Note: the PDK is modified. The flow below ran on ASAP7 with modified .lib files, in which the cells' delays, pin capacitances and power were randomly rescaled. The results are therefore not those of the original ASAP7. The other PDK files (.lef, .gds, wire RC) are unchanged.

**src/rtl/riscv_dmi_responder_if.sv**
```systemverilog
// DMI request/response channel plus the register-bus port of the responder.
// The slave modport is the responder's view; master is the DTM/register-file side.
interface riscv_dmi_responder_if #(
    parameter int ADDR_WIDTH = 7,
    parameter int DATA_WIDTH = 32
);
    logic                  req_valid_i;
    logic                  req_ready_o;
    logic [ADDR_WIDTH-1:0] req_addr_i;
    logic [DATA_WIDTH-1:0] req_data_i;
    logic [1:0]            req_op_i;
    logic                  resp_valid_o;
    logic                  resp_ready_i;
    logic [DATA_WIDTH-1:0] resp_data_o;
    logic [1:0]            resp_op_o;
    logic                  reg_req_o;
    logic                  reg_we_o;
    logic [ADDR_WIDTH-1:0] reg_addr_o;
    logic [DATA_WIDTH-1:0] reg_wdata_o;
    logic                  reg_ack_i;
    logic                  reg_err_i;
    logic [DATA_WIDTH-1:0] reg_rdata_i;

    modport slave (
        input  req_valid_i, req_addr_i, req_data_i, req_op_i, resp_ready_i,
               reg_ack_i, reg_err_i, reg_rdata_i,
        output req_ready_o, resp_valid_o, resp_data_o, resp_op_o,
               reg_req_o, reg_we_o, reg_addr_o, reg_wdata_o
    );

    modport master (
        output req_valid_i, req_addr_i, req_data_i, req_op_i, resp_ready_i,
               reg_ack_i, reg_err_i, reg_rdata_i,
        input  req_ready_o, resp_valid_o, resp_data_o, resp_op_o,
               reg_req_o, reg_we_o, reg_addr_o, reg_wdata_o
    );
endinterface

```
**src/rtl/riscv_dmi_responder.sv**
```systemverilog
// DMI target-side responder: one request at a time, single-outstanding register
// bus access with timeout, SUCCESS/FAILED response.
//
// Handshakes: a transfer happens on a rising edge where valid and ready are both
// high; valid is held with its payload stable until that edge, and ready/valid
// outputs here depend on state registers only.
module riscv_dmi_responder #(
    parameter int                    ADDR_WIDTH     = 7,
    parameter int                    DATA_WIDTH     = 32,
    parameter logic [ADDR_WIDTH-1:0] ADDR_LIMIT     = 7'h7F,
    parameter int                    TIMEOUT_CYCLES = 64
) (
    input  logic                       clk_i,
    input  logic                       rstn_i,
    riscv_dmi_responder_if.slave       bus,
    output logic [1:0]                 state_o
);
    typedef enum logic [1:0] {
        S_IDLE   = 2'd0,
        S_ACCESS = 2'd1,
        S_RESP   = 2'd2
    } state_e;

    localparam logic [1:0] OP_NOP     = 2'd0;
    localparam logic [1:0] OP_WRITE   = 2'd2;
    localparam logic [1:0] OP_RSVD    = 2'd3;
    localparam logic [1:0] RD_SUCCESS = 2'd0;
    localparam logic [1:0] RD_FAILED  = 2'd2;

    // A zero timeout still needs a 1-bit counter to keep the logic legal.
    localparam int CNT_W = (TIMEOUT_CYCLES > 0) ? $clog2(TIMEOUT_CYCLES + 1) : 1;
    localparam logic [CNT_W-1:0] CNT_LAST = (TIMEOUT_CYCLES > 0) ? CNT_W'(TIMEOUT_CYCLES - 1) : '0;
    localparam logic [CNT_W-1:0] CNT_MAX  = '1;

    state_e                state_q, state_d;
    logic [ADDR_WIDTH-1:0] addr_q, addr_d;
    logic [DATA_WIDTH-1:0] wdata_q, wdata_d;
    logic                  we_q, we_d;
    logic [CNT_W-1:0]      cnt_q, cnt_d;
    logic [DATA_WIDTH-1:0] rdata_q, rdata_d;
    logic [1:0]            rop_q, rop_d;
    logic                  out_of_range;
    logic                  in_access;

    // Compared one bit wider so a full-range limit is not a constant compare.
    assign out_of_range = {1'b0, bus.req_addr_i} > {1'b0, ADDR_LIMIT};

    always_comb begin
        state_d = state_q;
        addr_d  = addr_q;
        wdata_d = wdata_q;
        we_d    = we_q;
        cnt_d   = cnt_q;
        rdata_d = rdata_q;
        rop_d   = rop_q;
        case (state_q)
            S_IDLE: begin
                if (bus.req_valid_i) begin
                    addr_d  = bus.req_addr_i;
                    wdata_d = bus.req_data_i;
                    we_d    = (bus.req_op_i == OP_WRITE);
                    cnt_d   = '0;
                    rdata_d = '0;
                    if (bus.req_op_i == OP_NOP) begin
                        rop_d   = RD_SUCCESS;
                        state_d = S_RESP;
                    end else if (bus.req_op_i == OP_RSVD || out_of_range) begin
                        rop_d   = RD_FAILED;
                        state_d = S_RESP;
                    end else begin
                        state_d = S_ACCESS;
                    end
                end
            end
            S_ACCESS: begin
                if (bus.reg_ack_i) begin
                    rdata_d = (bus.reg_err_i || we_q) ? '0 : bus.reg_rdata_i;
                    rop_d   = bus.reg_err_i ? RD_FAILED : RD_SUCCESS;
                    state_d = S_RESP;
                end else if (TIMEOUT_CYCLES != 0 && cnt_q == CNT_LAST) begin
                    rdata_d = '0;
                    rop_d   = RD_FAILED;
                    state_d = S_RESP;
                end else if (cnt_q != CNT_MAX) begin
                    cnt_d = cnt_q + 1'b1;
                end
            end
            S_RESP: begin
                if (bus.resp_ready_i) state_d = S_IDLE;
            end
            default: state_d = S_IDLE;
        endcase
    end

    always_ff @(posedge clk_i or negedge rstn_i) begin
        if (!rstn_i) begin
            state_q <= S_IDLE;
            addr_q  <= '0;
            wdata_q <= '0;
            we_q    <= 1'b0;
            cnt_q   <= '0;
            rdata_q <= '0;
            rop_q   <= RD_SUCCESS;
        end else begin
            state_q <= state_d;
            addr_q  <= addr_d;
            wdata_q <= wdata_d;
            we_q    <= we_d;
            cnt_q   <= cnt_d;
            rdata_q <= rdata_d;
            rop_q   <= rop_d;
        end
    end

    assign in_access        = (state_q == S_ACCESS);
    assign bus.req_ready_o  = (state_q == S_IDLE);
    assign bus.resp_valid_o = (state_q == S_RESP);
    assign bus.resp_data_o  = rdata_q;
    assign bus.resp_op_o    = rop_q;
    assign bus.reg_req_o    = in_access;
    assign bus.reg_we_o     = in_access & we_q;
    assign bus.reg_addr_o   = in_access ? addr_q : '0;
    assign bus.reg_wdata_o  = in_access ? wdata_q : '0;
    assign state_o          = state_q;
endmodule

```
**src/flat_wrapper.sv**
```systemverilog
// flat-port wrapper written by rule: the top's interface ports become plain ports
module riscv_dmi_responder_flat 
#(
    parameter int                    ADDR_WIDTH     = 7,
    parameter int                    DATA_WIDTH     = 32,
    parameter logic [ADDR_WIDTH-1:0] ADDR_LIMIT     = 7'h7F,
    parameter int                    TIMEOUT_CYCLES = 64
)
  (clk_i, rstn_i, state_o, bus_req_valid_i, bus_req_addr_i, bus_req_data_i, bus_req_op_i, bus_resp_ready_i, bus_reg_ack_i, bus_reg_err_i, bus_reg_rdata_i, bus_req_ready_o, bus_resp_valid_o, bus_resp_data_o, bus_resp_op_o, bus_reg_req_o, bus_reg_we_o, bus_reg_addr_o, bus_reg_wdata_o);
  riscv_dmi_responder_if #(.ADDR_WIDTH(ADDR_WIDTH), .DATA_WIDTH(DATA_WIDTH)) bus_i ();
  input  logic clk_i;
  input  logic rstn_i;
  output logic [1:0] state_o;
  input wire logic [$bits(bus_i.req_valid_i)-1:0] bus_req_valid_i;
  input wire logic [$bits(bus_i.req_addr_i)-1:0] bus_req_addr_i;
  input wire logic [$bits(bus_i.req_data_i)-1:0] bus_req_data_i;
  input wire logic [$bits(bus_i.req_op_i)-1:0] bus_req_op_i;
  input wire logic [$bits(bus_i.resp_ready_i)-1:0] bus_resp_ready_i;
  input wire logic [$bits(bus_i.reg_ack_i)-1:0] bus_reg_ack_i;
  input wire logic [$bits(bus_i.reg_err_i)-1:0] bus_reg_err_i;
  input wire logic [$bits(bus_i.reg_rdata_i)-1:0] bus_reg_rdata_i;
  output wire logic [$bits(bus_i.req_ready_o)-1:0] bus_req_ready_o;
  output wire logic [$bits(bus_i.resp_valid_o)-1:0] bus_resp_valid_o;
  output wire logic [$bits(bus_i.resp_data_o)-1:0] bus_resp_data_o;
  output wire logic [$bits(bus_i.resp_op_o)-1:0] bus_resp_op_o;
  output wire logic [$bits(bus_i.reg_req_o)-1:0] bus_reg_req_o;
  output wire logic [$bits(bus_i.reg_we_o)-1:0] bus_reg_we_o;
  output wire logic [$bits(bus_i.reg_addr_o)-1:0] bus_reg_addr_o;
  output wire logic [$bits(bus_i.reg_wdata_o)-1:0] bus_reg_wdata_o;
  assign bus_i.req_valid_i = bus_req_valid_i;
  assign bus_i.req_addr_i = bus_req_addr_i;
  assign bus_i.req_data_i = bus_req_data_i;
  assign bus_i.req_op_i = bus_req_op_i;
  assign bus_i.resp_ready_i = bus_resp_ready_i;
  assign bus_i.reg_ack_i = bus_reg_ack_i;
  assign bus_i.reg_err_i = bus_reg_err_i;
  assign bus_i.reg_rdata_i = bus_reg_rdata_i;
  assign bus_req_ready_o = bus_i.req_ready_o;
  assign bus_resp_valid_o = bus_i.resp_valid_o;
  assign bus_resp_data_o = bus_i.resp_data_o;
  assign bus_resp_op_o = bus_i.resp_op_o;
  assign bus_reg_req_o = bus_i.reg_req_o;
  assign bus_reg_we_o = bus_i.reg_we_o;
  assign bus_reg_addr_o = bus_i.reg_addr_o;
  assign bus_reg_wdata_o = bus_i.reg_wdata_o;
  riscv_dmi_responder #(.ADDR_WIDTH(ADDR_WIDTH), .DATA_WIDTH(DATA_WIDTH), .ADDR_LIMIT(ADDR_LIMIT), .TIMEOUT_CYCLES(TIMEOUT_CYCLES)) u_core (.clk_i(clk_i), .rstn_i(rstn_i), .bus(bus_i), .state_o(state_o));
endmodule
```
**config.mk**
```make
export PLATFORM = asap7
export DESIGN_NAME = riscv_dmi_responder_flat
export DESIGN_NICKNAME = d
export VERILOG_FILES = /design/src/rtl/riscv_dmi_responder_if.sv /design/src/rtl/riscv_dmi_responder.sv /design/src/flat_wrapper.sv
export SDC_FILE = /design/constraint.sdc
export NUM_CORES = 1
export LEC_CHECK = 0
export BUFFER_PORTS_ARGS = -buffer_cell BUFx4_ASAP7_75t_R
export CORE_ASPECT_RATIO = 0.7
export CORE_MARGIN = 1.2
export CORE_UTILIZATION = 57
export CORNER = TC
export DETAILED_ROUTE_END_ITERATION = 8
export PLACE_DENSITY = 0.88
export SLEW_MARGIN = 20
export SYNTH_ARGS = -nofsm -noshare
export SYNTH_HDL_FRONTEND = slang
export SYNTH_SLANG_ARGS = --single-unit
export TC_NLDM_LIB_FILES = /design/modified/asap7sc7p5t_AO_RVT_TT_nldm_211120.lib /design/modified/asap7sc7p5t_INVBUF_RVT_TT_nldm_220122.lib /design/modified/asap7sc7p5t_OA_RVT_TT_nldm_211120.lib /design/modified/asap7sc7p5t_SIMPLE_RVT_TT_nldm_211120.lib /design/modified/asap7sc7p5t_SEQ_RVT_TT_nldm_220123.lib
```
**constraint.sdc**
```tcl
# times in ps, capacitances in fF
create_clock -name clk_i -period 595 [get_ports clk_i]
set_input_delay 89.25 -clock clk_i [delete_from_list [all_inputs] [get_ports clk_i]]
set_output_delay 89.25 -clock clk_i [all_outputs]
set_load 1 [all_outputs]
```
**asap7_excerpts/config.mk**
```make
# Some lines of asap7/config.mk
# The design's config.mk overrides what is set with ?=.
export DONT_USE_CELLS          = *x1p*_ASAP7* *xp*_ASAP7*
export DONT_USE_CELLS          += SDF* ICG*
export IO_PLACER_H             ?= M4
export IO_PLACER_V             ?= M5
export PLACE_DENSITY ?= 0.60
export MIN_ROUTING_LAYER       ?= M2
export MIN_CLK_ROUTING_LAYER   ?= M4
export MAX_ROUTING_LAYER       ?= M7
```
**asap7_excerpts/tech.lef**
```lef
# Some lines of asap7/lef/asap7_tech_1x_201209.lef
LAYER M1
  TYPE ROUTING ;
  DIRECTION VERTICAL ;
  PITCH 0.036 ;
  WIDTH 0.018 ;
END M1
LAYER M2
  TYPE ROUTING ;
  DIRECTION HORIZONTAL ;
  WIDTH 0.018 ;
  PITCH 0.045 0.036 ;
END M2
LAYER M3
  TYPE ROUTING ;
  DIRECTION VERTICAL ;
  PITCH 0.036 ;
  WIDTH 0.018 ;
END M3
LAYER M4
  TYPE ROUTING ;
  DIRECTION HORIZONTAL ;
  PITCH 0.048 ;
  WIDTH 0.024 ;
END M4
LAYER M5
  TYPE ROUTING ;
  DIRECTION VERTICAL ;
  PITCH 0.048 ;
  WIDTH 0.024 ;
END M5
LAYER M6
  TYPE ROUTING ;
  DIRECTION HORIZONTAL ;
  PITCH 0.064 ;
  WIDTH 0.032 ;
END M6
LAYER M7
  TYPE ROUTING ;
  DIRECTION VERTICAL ;
  PITCH 0.064 ;
  WIDTH 0.032 ;
  TYPE ROUTING ;
  DIRECTION VERTICAL ;
END M7
# Some lines of asap7/lef/asap7sc7p5t_28_R_1x_220121a.lef
SITE asap7sc7p5t
  CLASS CORE ;
  SIZE 0.054 BY 0.270 ;
END asap7sc7p5t
```
**asap7_excerpts/setRC.tcl**
```tcl
# Some lines of asap7/setRC.tcl
# Resistance in kohm and capacitance in fF, per um of wire. Final timing uses extracted values instead.
set_layer_rc -layer M2 -resistance 4.62311E-02 -capacitance 1.84542E-01
set_layer_rc -layer M3 -resistance 3.63251E-02 -capacitance 1.53955E-01
set_layer_rc -layer M4 -resistance 2.03083E-02 -capacitance 1.89434E-01
set_layer_rc -layer M5 -resistance 1.93005E-02 -capacitance 1.71593E-01
set_layer_rc -layer M6 -resistance 1.18619E-02 -capacitance 1.76146E-01
set_layer_rc -layer M7 -resistance 1.25311E-02 -capacitance 1.47030E-01
set_wire_rc -signal -resistance 3.23151E-02 -capacitance 1.73323E-01
set_wire_rc -clock -resistance 5.13971E-02 -capacitance 1.44549E-01
```
**asap7_excerpts/modified/cells.lib**
```liberty
/* modified .lib (not the original values) */
/* An excerpt, not the whole library; the values are the modified ones that the flow read. Cells:
   for some kinds of gate, the type with the most instances after synthesis of the first run. It
   also covers part of the worst setup path after layout of the first run. Some of that path's arcs
   have their delay table, with only the index points near the path's slews and loads. The other
   tables are samples, cut to their first index points. Units and nominal conditions, the same in
   each file, are given once. Other cells, attributes and tables are omitted. */
/* /design/modified/asap7sc7p5t_AO_RVT_TT_nldm_211120.lib (modified) */
library (asap7sc7p5t_AO_RVT_TT_nldm_211120) {
  delay_model : table_lookup;
  capacitive_load_unit (1,ff);
  leakage_power_unit : "1pW";
  time_unit : "1ps";
  voltage_unit : "1V";
  nom_voltage : 0.7;
  lu_table_template (delay_template_7x7_x1) {
    variable_1 : input_net_transition;
    variable_2 : total_output_net_capacitance;
  }
  cell (AO21x1_ASAP7_75t_R) {
    area : 0.08748;
    leakage_power () {
      value : 98.2797;
    }
    pin (Y) {
      direction : output;
      function : "(A1 * A2) + (B)";
      timing () {
        related_pin : "A1";
        timing_sense : positive_unate;
        timing_type : combinational;
        cell_rise (delay_template_7x7_x1) {
          index_1 ("5, 10");
          index_2 ("0.72, 1.44");
          values ( \
            "20.6991, 24.7617", \
            "22.0744, 26.1352" \
          );
        }
      }
    }
    pin (A1) {
      direction : input;
      capacitance : 0.417019;
    }
    pin (A2) {
      direction : input;
      capacitance : 0.427515;
    }
    pin (B) {
      direction : input;
      capacitance : 0.428053;
    }
  }
}
/* /design/modified/asap7sc7p5t_INVBUF_RVT_TT_nldm_220122.lib (modified) */
library (asap7sc7p5t_INVBUF_RVT_TT_nldm_211120) {
  lu_table_template (delay_template_7x7_x1) {
    variable_1 : input_net_transition;
    variable_2 : total_output_net_capacitance;
  }
  power_lut_template (power_template_7x7_x1) {
    variable_1 : input_transition_time;
    variable_2 : total_output_net_capacitance;
  }
  cell (BUFx2_ASAP7_75t_R) {
    area : 0.0729;
    leakage_power () {
      value : 76.3986;
    }
    pin (Y) {
      direction : output;
      function : "A";
      internal_power () {
        related_pin : "A";
        rise_power (power_template_7x7_x1) {
          index_1 ("5, 10");
          index_2 ("1.44, 2.88");
          values ( \
            "0.198124, 0.207599", \
            "0.193969, 0.202657" \
          );
        }
      }
    }
    pin (A) {
      direction : input;
      capacitance : 0.566336;
    }
  }
  cell (BUFx4_ASAP7_75t_R) {
    area : 0.10206;
    pin (Y) {
      direction : output;
      function : "A";
      timing () {
        related_pin : "A";
        timing_sense : positive_unate;
        timing_type : combinational;
        cell_fall (delay_template_7x7_x1) {
          index_1 ("40, 80");
          index_2 ("2.88, 5.76");
          values ( \
            "42.8028, 46.7993", \
            "56.0669, 60.3126" \
          );
        }
      }
    }
    pin (A) {
      direction : input;
      capacitance : 0.571076;
    }
  }
  cell (INVx4_ASAP7_75t_R) {
    area : 0.08748;
    pin (Y) {
      direction : output;
      function : "!A";
      timing () {
        related_pin : "A";
        timing_sense : negative_unate;
        timing_type : combinational;
        cell_fall (delay_template_7x7_x1) {
          index_1 ("40, 80");
          index_2 ("2.88, 5.76");
          values ( \
            "15.0982, 20.712", \
            "19.6549, 27.425" \
          );
        }
      }
    }
    pin (A) {
      direction : input;
      capacitance : 2.59346;
    }
  }
  cell (INVx5_ASAP7_75t_R) {
    area : 0.10206;
    leakage_power () {
      value : 140.687;
    }
    pin (Y) {
      direction : output;
      function : "!A";
    }
    pin (A) {
      direction : input;
      capacitance : 3.22731;
    }
  }
}
/* /design/modified/asap7sc7p5t_OA_RVT_TT_nldm_211120.lib (modified) */
library (asap7sc7p5t_OA_RVT_TT_nldm_211120) {
  lu_table_template (delay_template_7x7_x1) {
    variable_1 : input_net_transition;
    variable_2 : total_output_net_capacitance;
  }
  cell (OA31x2_ASAP7_75t_R) {
    area : 0.2187;
    leakage_power () {
      value : 126.141;
    }
    pin (Y) {
      direction : output;
      function : "(A1 * B1) + (A2 * B1) + (A3 * B1)";
      timing () {
        related_pin : "A1";
        timing_sense : positive_unate;
        timing_type : combinational;
        cell_rise (delay_template_7x7_x1) {
          index_1 ("5, 10");
          index_2 ("1.44, 2.88");
          values ( \
            "31.0401, 35.5363", \
            "32.6404, 37.128" \
          );
        }
      }
    }
    pin (A1) {
      direction : input;
      capacitance : 0.802398;
    }
    pin (A2) {
      direction : input;
      capacitance : 0.806548;
    }
    pin (A3) {
      direction : input;
      capacitance : 0.967912;
    }
    pin (B1) {
      direction : input;
      capacitance : 0.456638;
    }
  }
}
/* /design/modified/asap7sc7p5t_SIMPLE_RVT_TT_nldm_211120.lib (modified) */
library (asap7sc7p5t_SIMPLE_RVT_TT_nldm_211120) {
  lu_table_template (delay_template_7x7_x1) {
    variable_1 : input_net_transition;
    variable_2 : total_output_net_capacitance;
  }
  power_lut_template (power_template_7x7_x1) {
    variable_1 : input_transition_time;
    variable_2 : total_output_net_capacitance;
  }
  cell (AND2x2_ASAP7_75t_R) {
    area : 0.08748;
    leakage_power () {
      value : 110.842;
    }
    pin (Y) {
      direction : output;
      function : "(A * B)";
      timing () {
        related_pin : "A";
        timing_sense : positive_unate;
        timing_type : combinational;
        cell_rise (delay_template_7x7_x1) {
          index_1 ("5, 10, 20");
          index_2 ("1.44, 2.88, 5.76");
          values ( \
            "17.6594, 20.9158, 26.5735", \
            "18.7602, 22.0068, 27.6863", \
            "20.8582, 24.0992, 29.7642" \
          );
        }
      }
    }
    pin (A) {
      direction : input;
      capacitance : 0.45916;
    }
    pin (B) {
      direction : input;
      capacitance : 0.500006;
    }
  }
  cell (NAND2x2_ASAP7_75t_R) {
    area : 0.1458;
    pin (Y) {
      direction : output;
      function : "(!A) + (!B)";
      timing () {
        related_pin : "B";
        timing_sense : negative_unate;
        timing_type : combinational;
        cell_rise (delay_template_7x7_x1) {
          index_1 ("10, 20, 40, 80");
          index_2 ("23.04, 46.08, 92.16");
          values ( \
            "52.0978, 96.358, 184.876", \
            "55.6579, 99.9944, 188.364", \
            "62.8895, 107.072, 195.458", \
            "77.4801, 121.405, 209.705" \
          );
        }
      }
    }
    pin (A) {
      direction : input;
      capacitance : 1.47998;
    }
    pin (B) {
      direction : input;
      capacitance : 1.57043;
    }
  }
  cell (NAND3x1_ASAP7_75t_R) {
    area : 0.16038;
    leakage_power () {
      value : 59.6629;
    }
    pin (Y) {
      direction : output;
      function : "(!A) + (!B) + (!C)";
    }
    pin (A) {
      direction : input;
      capacitance : 0.996057;
    }
    pin (B) {
      direction : input;
      capacitance : 0.970454;
    }
    pin (C) {
      direction : input;
      capacitance : 0.93016;
    }
  }
  cell (NOR2x1_ASAP7_75t_R) {
    area : 0.08748;
    leakage_power () {
      value : 81.2422;
    }
    pin (Y) {
      direction : output;
      function : "(!A * !B)";
      timing () {
        related_pin : "A";
        timing_sense : negative_unate;
        timing_type : combinational;
        cell_rise (delay_template_7x7_x1) {
          index_1 ("5, 10, 20");
          index_2 ("0.72, 1.44, 2.88");
          values ( \
            "9.21118, 11.9957, 17.4812", \
            "10.7035, 13.51, 19.024", \
            "13.0728, 16.1957, 21.7393" \
          );
        }
      }
      internal_power () {
        related_pin : "B";
        rise_power (power_template_7x7_x1) {
          index_1 ("5, 10");
          index_2 ("0.72, 1.44");
          values ( \
            "0.19843, 0.202319", \
            "0.192139, 0.198123" \
          );
        }
      }
    }
    pin (A) {
      direction : input;
      capacitance : 0.841142;
    }
    pin (B) {
      direction : input;
      capacitance : 0.854431;
    }
  }
  cell (OR3x1_ASAP7_75t_R) {
    area : 0.08748;
    leakage_power () {
      value : 67.1748;
    }
    pin (Y) {
      direction : output;
      function : "(A) + (B) + (C)";
      timing () {
        related_pin : "A";
        timing_sense : positive_unate;
        timing_type : combinational;
        cell_rise (delay_template_7x7_x1) {
          index_1 ("5, 10, 20");
          index_2 ("0.72, 1.44, 2.88");
          values ( \
            "9.84548, 12.1101, 16.4137", \
            "11.0855, 13.3458, 17.6563", \
            "13.213, 15.4788, 19.794" \
          );
        }
      }
    }
    pin (A) {
      direction : input;
      capacitance : 0.461377;
    }
    pin (B) {
      direction : input;
      capacitance : 0.431388;
    }
    pin (C) {
      direction : input;
      capacitance : 0.431611;
    }
  }
  cell (TIEHIx1_ASAP7_75t_R) {
    area : 0.04374;
    leakage_power () {
      value : 0.868065;
    }
    pin (H) {
      direction : output;
      function : "1";
    }
  }
  cell (XOR2x2_ASAP7_75t_R) {
    area : 0.16038;
    leakage_power () {
      value : 136.398;
    }
    pin (Y) {
      direction : output;
      function : "(A * !B) + (!A * B)";
      timing () {
        related_pin : "A";
        timing_sense : positive_unate;
        timing_type : combinational;
        when : "!B";
        cell_rise (delay_template_7x7_x1) {
          index_1 ("5, 10, 20");
          index_2 ("1.44, 2.88");
          values ( \
            "15.0063, 17.5513", \
            "15.7921, 18.3354", \
            "17.2492, 19.7806" \
          );
        }
      }
    }
    pin (A) {
      direction : input;
      capacitance : 1.01292;
    }
    pin (B) {
      direction : input;
      capacitance : 1.06923;
    }
  }
}
/* /design/modified/asap7sc7p5t_SEQ_RVT_TT_nldm_220123.lib (modified) */
library (asap7sc7p5t_SEQ_RVT_TT_nldm_220123) {
  lu_table_template (delay_template_7x7) {
    variable_1 : input_net_transition;
    variable_2 : total_output_net_capacitance;
  }
  power_lut_template (passive_power_template_7x1) {
    variable_1 : input_transition_time;
  }
  cell (DFFASRHQNx1_ASAP7_75t_R) {
    area : 0.37908;
    leakage_power () {
      value : 147.163;
    }
    pin (QN) {
      direction : output;
      function : "IQN";
      timing () {
        related_pin : "CLK";
        timing_sense : non_unate;
        timing_type : rising_edge;
        cell_rise (delay_template_7x7) {
          index_1 ("10, 20, 40");
          index_2 ("2.88, 5.76, 11.52, 23.04");
          values ( \
            "48.0459, 58.2036, 75.6842, 108.806", \
            "50.4676, 60.6218, 78.1171, 111.127", \
            "54.481, 64.6381, 82.116, 115.239" \
          );
        }
      }
    }
    pin (CLK) {
      direction : input;
      capacitance : 0.476786;
      internal_power () {
        when : "(!D * !RESETN * !SETN * !QN)";
        rise_power (passive_power_template_7x1) {
          index_1 ("5, 10");
          values ( \
            "0.272354, 0.26939" \
          );
        }
      }
    }
    pin (D) {
      direction : input;
      capacitance : 0.578529;
    }
    pin (RESETN) {
      direction : input;
      capacitance : 0.761984;
    }
    pin (SETN) {
      direction : input;
      capacitance : 1.11183;
    }
    ff (IQN,IQNN) {
      clear : "!SETN";
      clocked_on : "CLK";
      next_state : "!D";
      preset : "!RESETN";
    }
  }
}
```
The following results are with the modified .lib, not the original.
* Yosys cells after proc, flatten, opt, wreduce, memory -nomap -nowiden *
Index checks and enable logic that the tools add are counted.
Widths: inputs -> output; s select.

storage, ports and cells
  input port bits = 79
  flip-flop bits (word level) = 83
  output and inout bits = 79

cells by class
  eq/ne operators = 13
  multiplexer cells = 25
  reductions and logical operators = 9
  bitwise logic cells = 1
  add/sub/neg operators = 1

operators by type and width
  kind                 count
  $mux 32              5
  $pmux 32 s2          1
  $mux 7               5
  $mux 2               11
  $pmux 7 s2           1
  $ne 2x2->1 const B   5
  $add 7x1->7 const B  1
  $eq 7x6->1 const B   1
  $ne 7x7->1 const B   1
  $eq 2x2->1 const B   3
  $pmux 2 s3           1
  $reduce_and 3->1     2
  $reduce_and 5->1     1
  $logic_not 2->1      2
  $pmux 2 s2           1
  $reduce_and 4->1     1
  $ne 3x1->1 const B   1
  $ne 3x3->1 const B   1
  $eq 2x1->1 const B   1
  $reduce_and 2->1     1
  $reduce_bool 2->1    1
  $and 1x1->1          1
  $logic_or 1x1->1     1

* Longest topological paths before layout *
Gate-level depths: netlist of the first run.

  word-level depth = 5
  depth in mapped cells = 7
  mapped depth without buffers = 5

* Worst setup path before layout of the first run *
OpenSTA, ideal clock, no wires.

  path type = register -> output
  from = reg u_core.state_q[0], in the netlist u_core.state_o[0]
  to = out bus_reg_addr_o[0]
  data arrival time = 158.3 ps
  cell stages (with the launch flop) = 6
  path buffers = 2
  setup slack = 347.4 ps
  path through = DFFASRHQNx1 -> BUFx10 -> INVx4 -> NAND2x2 -> BUFx2 -> NOR2x1

between the ends
  cells in the longest elaborated chain, start to end = 2

RTL lines
  item                    line                        source
  from (decl)             riscv_dmi_responder.sv:35   state_e state_q, state_d;
  from (signal assigned)  riscv_dmi_responder.sv:105  state_q <= state_d;
  $eq 2x1->1              riscv_dmi_responder.sv:115  assign in_access = (state_q == S_ACCESS);
  $mux 7                  riscv_dmi_responder.sv:122  assign bus.reg_addr_o = in_access ? addr_q : '0;
  to (decl)               flat_wrapper.sv:28          output wire logic [$bits(bus_i.reg_addr_o)-1:0] bus_reg_addr_o;

Every way passes these cells.

* Worst setup path in the final report of the first run *
  from = reg u_core.state_q[0], in the netlist u_core.state_o[0]
  to = out bus_reg_req_o

between the ends
  cells in the longest elaborated chain, start to end = 1

RTL lines
  item        line                        source
  $eq 2x1->1  riscv_dmi_responder.sv:115
  to (decl)   flat_wrapper.sv:26          output wire logic [$bits(bus_i.reg_req_o)-1:0] bus_reg_req_o;

Every way passes these cells.

* Use of the excerpt's cells after synthesis of the first run *
cells by type
  library cell                   count  area (µm²)
  NOR2x1                         84     7.348
  DFFASRHQNx1                    82     31.085
  BUFx2                          61     4.447
  AO21x1                         42     3.674
  INVx5                          30     3.062
  OR3x1                          6      0.525
  AND2x2                         4      0.350
  OA31x2                         3      0.656
  NAND3x1                        1      0.160
  XOR2x2                         1      0.160
  NAND2x2                        1      0.146
  INVx4                          1      0.087
  TIEHIx1                        1      0.044
  types not in the excerpt (22)  116    11.839
  total                          433    63.583

* Worst setup path after layout of the first run, arc by arc *
With extracted wires. A load is pins plus wire; the timer also models wire resistance, so a delay can differ from the table's value at that load.

launch
  path type = register -> output
  clock arrival at the launching flip-flop = 70.5 ps

arc by arc
  library cell  pins     edges       wire delay to the input (ps)  slew at the input (ps)  output load (fF)  arc delay (ps)
  DFFASRHQNx1   CLK->QN  rise->rise  0.0                           25.7                    8.92              71.0
  INVx4         A->Y     rise->fall  0.7                           67.2                    5.58              24.6
  NAND2x2       B->Y     fall->rise  0.4                           29.1                    41.97             88.9
  INVx2         A->Y     rise->fall  0.8                           203.3                   3.91              44.8
  BUFx4         A->Y     fall->fall  0.1                           59.5                    1.26              46.9

end of the path
  data arrival time = 348.8 ps
  required time = 505.8 ps
  setup slack = 156.9 ps

The following results are with the modified .lib, not the original.
==> summary.txt, run 1 <==
Critical path
  – Worst R2R Path Depth: 4
  – CP endpoint kind: primary output
  – Critical path required time: 506 ps
  – Critical path cell sequence: INVx4 -> NAND2x2 -> INVx2 -> BUFx4
  – Reg-to-reg startpoint: u_core.state_o[1]
  – Bufs and invs on worst path: 3
  – R2R Setup Slk: 283 ps
  – Setup CP Type: reg2out
  – Worst stage delay on the critical path: 89 ps
  – Top cell family by delay on the critical path: buffers and inverters
  – CP arrival: 349 ps
  – Critical-path cell with the highest stage delay: NAND2x2
  – Worst setup SP type: flip-flop
  – Reg2reg end: u_core.wdata_q[2]
  – CP max FO: 44

Power and ir drop
  – Worst VDD drop: 0.00197 V
  – LEAKAGE: 38.8 nW
  – Pwr per Cell Area: 7800 mW/mm2

Clock network
  – Root Buffer: BUFx4
  – Post-CTS resize count: 0
  – Clock transition at the registers of the reported paths: 27 ps
  – Clk Latency, worst-skew pair: 71 ps
  – Setup Fix Bufs, Post-CTS: 0
  – Htree depth: 3
  – Clock buffer depth: 2
  – CTS sink cnt: 82
  – CTS Buf Count: 9
  – Hold Buf Count CTS: 0
  – CTS tree: done

Cells and area
  – Final Non-Filler Cells: 649
  – Layout area overhead: 22.3%
  – Share of layout cells above drive strength 1: 37.8%
  – Footprint of the multi-input gates: 19.9 um2
  – Seq. cell area: 31.1 um2
  – Leading cell type in the layout, fill and taps excluded: BUFx4
  – # fillers: 544
  – Fin nets: 660
  – Most frequent cells in the layout: BUFx4, NOR2x1, DFFASRHQNx1, TIEHIx1, AO21x1
  – Diode count: 0

STA
  – Final hold vios: 0
  – Slew Limit Fails: 0
  – Final setup fails: 0
  – Period minus WS final: 438 ps
  – Unrepaired setup endpoints after global routing: false
  – Fin Clk Skew: 4.26 ps
  – Setup TNS: 0 ps
  – Final period utilization: 73.6%
  – Slew Limit Headroom: 25.6%
  – Slew @ Worst Pin: 238 ps
  – Highest Clock Rate: 2.28 GHz
  – Post-route setup slack: 157 ps

Hold path
  – Worst Hold Path Cells: 1
  – Origin of the worst min-delay path: u_core.cnt_q[3]
  – HP Class: reg2reg
  – Hold EP: u_core.cnt_q[3]

GRT
  – Vias in the first global route: 3981
  – Largest net degree at the start of global routing: 83
  – Gr usage total: 9.14%
  – Total global routing overflow: 0
  – First-pass GRT wire length: 1970 um

Synthesis
  – Synth Warn #: 1
  – Synthesis-stage register bit count: 82
  – Yosys cell types: 35
  – Mapped Avg Cell Area: 0.147 um2
  – Synthesized area: 63.6 um2
  – Synth Instances: 433
  – Post-synthesis sequential area ratio: 48.9%

Route
  – First DRT Iteration DRCs: 150
  – WL final: 1250 um
  – DRC errors left: 0
  – M2 WL: 456 um
  – Post-DRT Antenna Nets: 0
  – Post-DR wirelength/cell: 1.92 um
  – Via-per-instance ratio: 6.49
  – Wire length on M4: 178 um
  – DR WL M3: 535 um
  – Drt first pass iters: 5
  – Via count: 4214

Placed design
  – Placed Cells: 634
  – I/O Buffers: 156
  – Final HPWL DP: 955 um
  – Pre-CTS setup slack: 233 ps
  – Routability cong.: 0.561

Floorplanning
  – Starting density of the core: 58.7%
  – Core area: 108 um2
  – Site Rows: 32
  – DIE AREA: 169 um2
  – I/O pin count: 158
  – Overall die height: 11.2 um
  – Die X: 15.0 um

Run
  – Max-cap check violation count: 0

Status
  – Status: completed
[where the power goes]
part	switching (mW)	internal, mW	leakage, nW
registers	0.0567	0.210	6.59
clock network	0.0558	0.0369	0.851
logic	0.100	0.147	31.4
total	0.213	0.394	38.8
[per-layer routing]
layer	share of wire [%]	vias to the layer above	track usage, %
M7	0	-	0
M6	0	0	0
M5	6.0	0	3.54
M4	14	86	4.70
M3	43	395	16.1
M2	37	2179	21.2
M1	-	1554	-
[flip-flops by register name (all words and copies together) (netlist names)]
signal / cells
u_core.state_o: 2
u_core.wdata_q: 32
u_core.cnt_q: 7
u_core.bus.resp_op_o: 1
u_core.we_q: 1
u_core.addr_q: 7
u_core.bus.resp_data_o: 32
[how the worst max path moves through the flow]
stage / slack (ps) / cells after the start / start / end
2_1_floorplan: 347 / 5 / u_core.state_o[0] / bus_reg_addr_o[0]
3_3_place_gp: 239 / 4 / u_core.state_o[0] / bus_reg_req_o
3_5_place_dp: 233 / 4 / u_core.state_o[0] / bus_reg_req_o
4_1_cts: 155 / 4 / u_core.state_o[0] / bus_reg_req_o
5_1_grt: 140 / 4 / u_core.state_o[0] / bus_reg_req_o
6_report: 157 / 4 / u_core.state_o[0] / bus_reg_req_o
[final cells by class]
class                           instances  share of cell area, %
Inverter                               47                   5.01
Tie cell                               83                   4.67
Clock buffer                           10                   1.27
Timing Repair Buffer                  157                   20.7
Tap cell                               64                   2.40
Multi-Input combinational cell        201                   25.6
Sequential cell                        82                   40.0
Clock inverter                          5                  0.469
[stage by stage]
step / power, mW / hold WS (ps) / area (um2) / util, %
finish: 0.607 / 47.2 / 77.8 / 71.8
global route: 0.628 / 46.4 / 77.8 / 71.8
CTS: 0.609 / 46.9 / 77.8 / 71.8
detailed placement: 0.518 / 47.3 / 76.4 / 70.6
global placement: 0.514 / 46.3 / 76.4 / 70.6
floorplan: 0.518 / 44.4 / 67.1 / -
[synth_stat cells (all sizes together)]
master | number | area (um2)
BUF | 101 | 8.65
NOR2 | 85 | 7.49
DFFASRHQN | 82 | 31.1
INV | 47 | 3.89
AO21 | 42 | 3.67
AO32 | 36 | 4.20
OR3 | 6 | 0.525
AND2 | 4 | 0.350
AND3 | 4 | 0.350
OA31 | 3 | 0.656
OAI21 | 3 | 0.350
OR2 | 3 | 0.350
OR4 | 3 | 0.306
NOR3 | 2 | 0.321
OA21 | 2 | 0.204
AND4 | 1 | 0.102
AND5 | 1 | 0.117
AOI211 | 1 | 0.175
AOI21 | 1 | 0.117
NAND2 | 1 | 0.146
NAND3 | 1 | 0.160
OA211 | 1 | 0.117
TIEHI | 1 | 0.0437
TIELO | 1 | 0.0437
XOR2 | 1 | 0.160
[cell families (layout without fill, tap and decap cells)]
kind of cell,after synthesis,in the layout,share of synthesized area (%)
XOR/XNOR,1,1,0.252
AO/OA/AOI/OAI,89,89,14.9
other,2,83,0.138
buffers and inverters,148,219,19.7
AND/OR/NAND/NOR,111,111,16.1
flip-flops,82,82,48.9
Power figures use the tool's default switching activity.
==> run 2, diff against run 1 <==
--- a/config.mk
+++ b/config.mk
@@ -8,10 +8,10 @@
 export BUFFER_PORTS_ARGS = -buffer_cell BUFx4_ASAP7_75t_R
 export CORE_ASPECT_RATIO = 0.7
 export CORE_MARGIN = 1.2
-export CORE_UTILIZATION = 57
+export CORE_UTILIZATION = 47
 export CORNER = TC
 export DETAILED_ROUTE_END_ITERATION = 8
-export PLACE_DENSITY = 0.88
+export PLACE_DENSITY = 0.78
 export SLEW_MARGIN = 20
 export SYNTH_ARGS = -nofsm -noshare
 export SYNTH_HDL_FRONTEND = slang
==> constraint.sdc (replaced) <==
# times in ps, capacitances in fF
create_clock -name clk_i -period 400 [get_ports clk_i]
set_input_delay 60 -clock clk_i [delete_from_list [all_inputs] [get_ports clk_i]]
set_output_delay 60 -clock clk_i [all_outputs]
set_load 1 [all_outputs]
The following results are with the modified .lib, not the original.
==> summary.txt, run 2 (synthesis results as in run 1) <==
Critical path
  – Bufs and invs on worst path: 3
  – CP max FO: 11
  – CP arrival: 306 ps
  – Worst setup SP type: flip-flop
  – Top cell family by delay on the critical path: buffers and inverters
  – CP endpoint kind: primary output
  – Critical path required time: 340 ps
  – Setup CP Type: reg2out
  – Critical-path cell with the highest stage delay: DFFASRHQNx1
  – Critical path cell sequence: INVx4 -> NAND2x2 -> BUFx3 -> NOR2x1 -> BUFx4
  – Worst stage delay on the critical path: 72 ps

GRT
  – Largest net degree at the start of global routing: 83
  – Total global routing overflow: 0
  – First-pass GRT wire length: 2090 um
  – Gr usage total: 8.14%
  – Vias in the first global route: 4071

Clock network
  – CTS tree: done
  – Post-CTS resize count: 0
  – CTS Buf Count: 9
  – CTS sink cnt: 82
  – Clk Latency, worst-skew pair: 71 ps
  – Clock transition at the registers of the reported paths: 28 ps
  – Clock buffer depth: 2
  – Hold Buf Count CTS: 0
  – Root Buffer: BUFx4
  – Setup Fix Bufs, Post-CTS: 0
  – Htree depth: 3

Route
  – First DRT Iteration DRCs: 107
  – WL final: 1320 um
  – Via-per-instance ratio: 6.58
  – Via count: 4335
  – Post-DRT Antenna Nets: 0
  – Drt first pass iters: 4
  – Post-DR wirelength/cell: 2.00 um
  – DRC errors left: 0

Floorplanning
  – Die X: 16.3 um
  – Core area: 131 um2
  – I/O pin count: 158
  – Site Rows: 35
  – Overall die height: 12.1 um
  – Starting density of the core: 48.7%
  – DIE AREA: 198 um2

STA
  – Slew Limit Fails: 0
  – Slew @ Worst Pin: 248 ps
  – Final period utilization: 91.6%
  – Period minus WS final: 366 ps
  – Final setup fails: 0
  – Fin Clk Skew: 4.61 ps
  – Setup TNS: 0 ps
  – Post-route setup slack: 33.8 ps
  – Unrepaired setup endpoints after global routing: false
  – Hold slack: 17.4 ps
  – Final hold vios: 0
  – Highest Clock Rate: 2.73 GHz
  – Slew Limit Headroom: 22.6%

Cells and area
  – Share of layout cells above drive strength 1: 38.0%
  – Fin nets: 664
  – Diode count: 0
  – Leading cell type in the layout, fill and taps excluded: BUFx4
  – Layout area overhead: 23.6%
  – Most frequent cells in the layout: BUFx4, NOR2x1, DFFASRHQNx1, TIEHIx1, AO21x1

Power and ir drop
  – Pwr per Cell Area: 11800 mW/mm2
  – Worst VDD drop: 0.00316 V
  – LEAKAGE: 39.4 nW
  – Pwr Total: 0.931 mW

Placed design
  – Routability cong.: 0.532
  – Final HPWL DP: 979 um
  – Pre-CTS setup slack: 91.8 ps
  – I/O Buffers: 156

Hold path
  – HP Class: in2reg

Run
  – Max-cap check violation count: 0

Status
  – Status: completed
run 2: cell count changes in the layout (fill, tap and decap cells not counted), sizes merged:
cell	delta
INV	-1
BUF	+4
NAND2	+1
run 2: final timing paths:
kind | startpoint | endpoint | slack, ps | cells after the start
max in group asynchronous | rstn_i | u_core.addr_q[4] | 300 | 1
min in group asynchronous | rstn_i | u_core.bus.resp_data_o[21] | 35 | 1
max reg2reg | u_core.state_o[0] | u_core.bus.resp_data_o[14] | 132 | 3
min reg2reg | u_core.cnt_q[3] | u_core.cnt_q[3] | 48 | 1
min | bus_req_op_i[0] | u_core.we_q | 17 | 3
max | u_core.state_o[0] | bus_reg_wdata_o[23] | 34 | 5
run 2: per-layer routing:
layer | track usage [%] | wire length, um | vias to the layer above
M1 | - | - | 1563
M2 | 19.2 | 478 | 2319
M3 | 14.1 | 562 | 361
M4 | 4.58 | 206 | 92
M5 | 2.71 | 69 | 0
M6 | 0 | 0 | 0
M7 | 0 | 0 | -
run 2: through the flow:
step / cell area [um2] / cells / util [%]
6_report: 78.6 / 659 / 60.2
3_3_place_gp: 76.9 / 643 / 58.9
5_1_grt: 78.6 / 659 / 60.2
3_5_place_dp: 76.9 / 643 / 58.9
2_1_floorplan: 67.1 / 514 / -
4_1_cts: 78.5 / 658 / 60.1
run 2: where the power goes:
group          internal, mW  leakage (nW)  switching, mW
sequential            0.312          6.59         0.0858
clock                0.0731          1.10         0.0850
combinational         0.222          31.8          0.152
total                 0.607          39.4          0.323
run 2: final cells by class:
class	instances	area (um2)
Clock buffer	11	1.31
Clock inverter	4	0.292
Fill cell	676	52.0
Inverter	47	3.89
Multi-Input combinational cell	202	20.0
Sequential cell	82	31.1
Tap cell	70	2.04
Tie cell	83	3.63
Timing Repair Buffer	160	16.4
run 2: worst register-to-register path, delay by kind of cell, from the launching register on:
family | cells | stage delay, ps
flip-flops | 1 | 72
AO/OA/AOI/OAI | 1 | 61
AND/OR/NAND/NOR | 1 | 91
buffers and inverters | 1 | 30
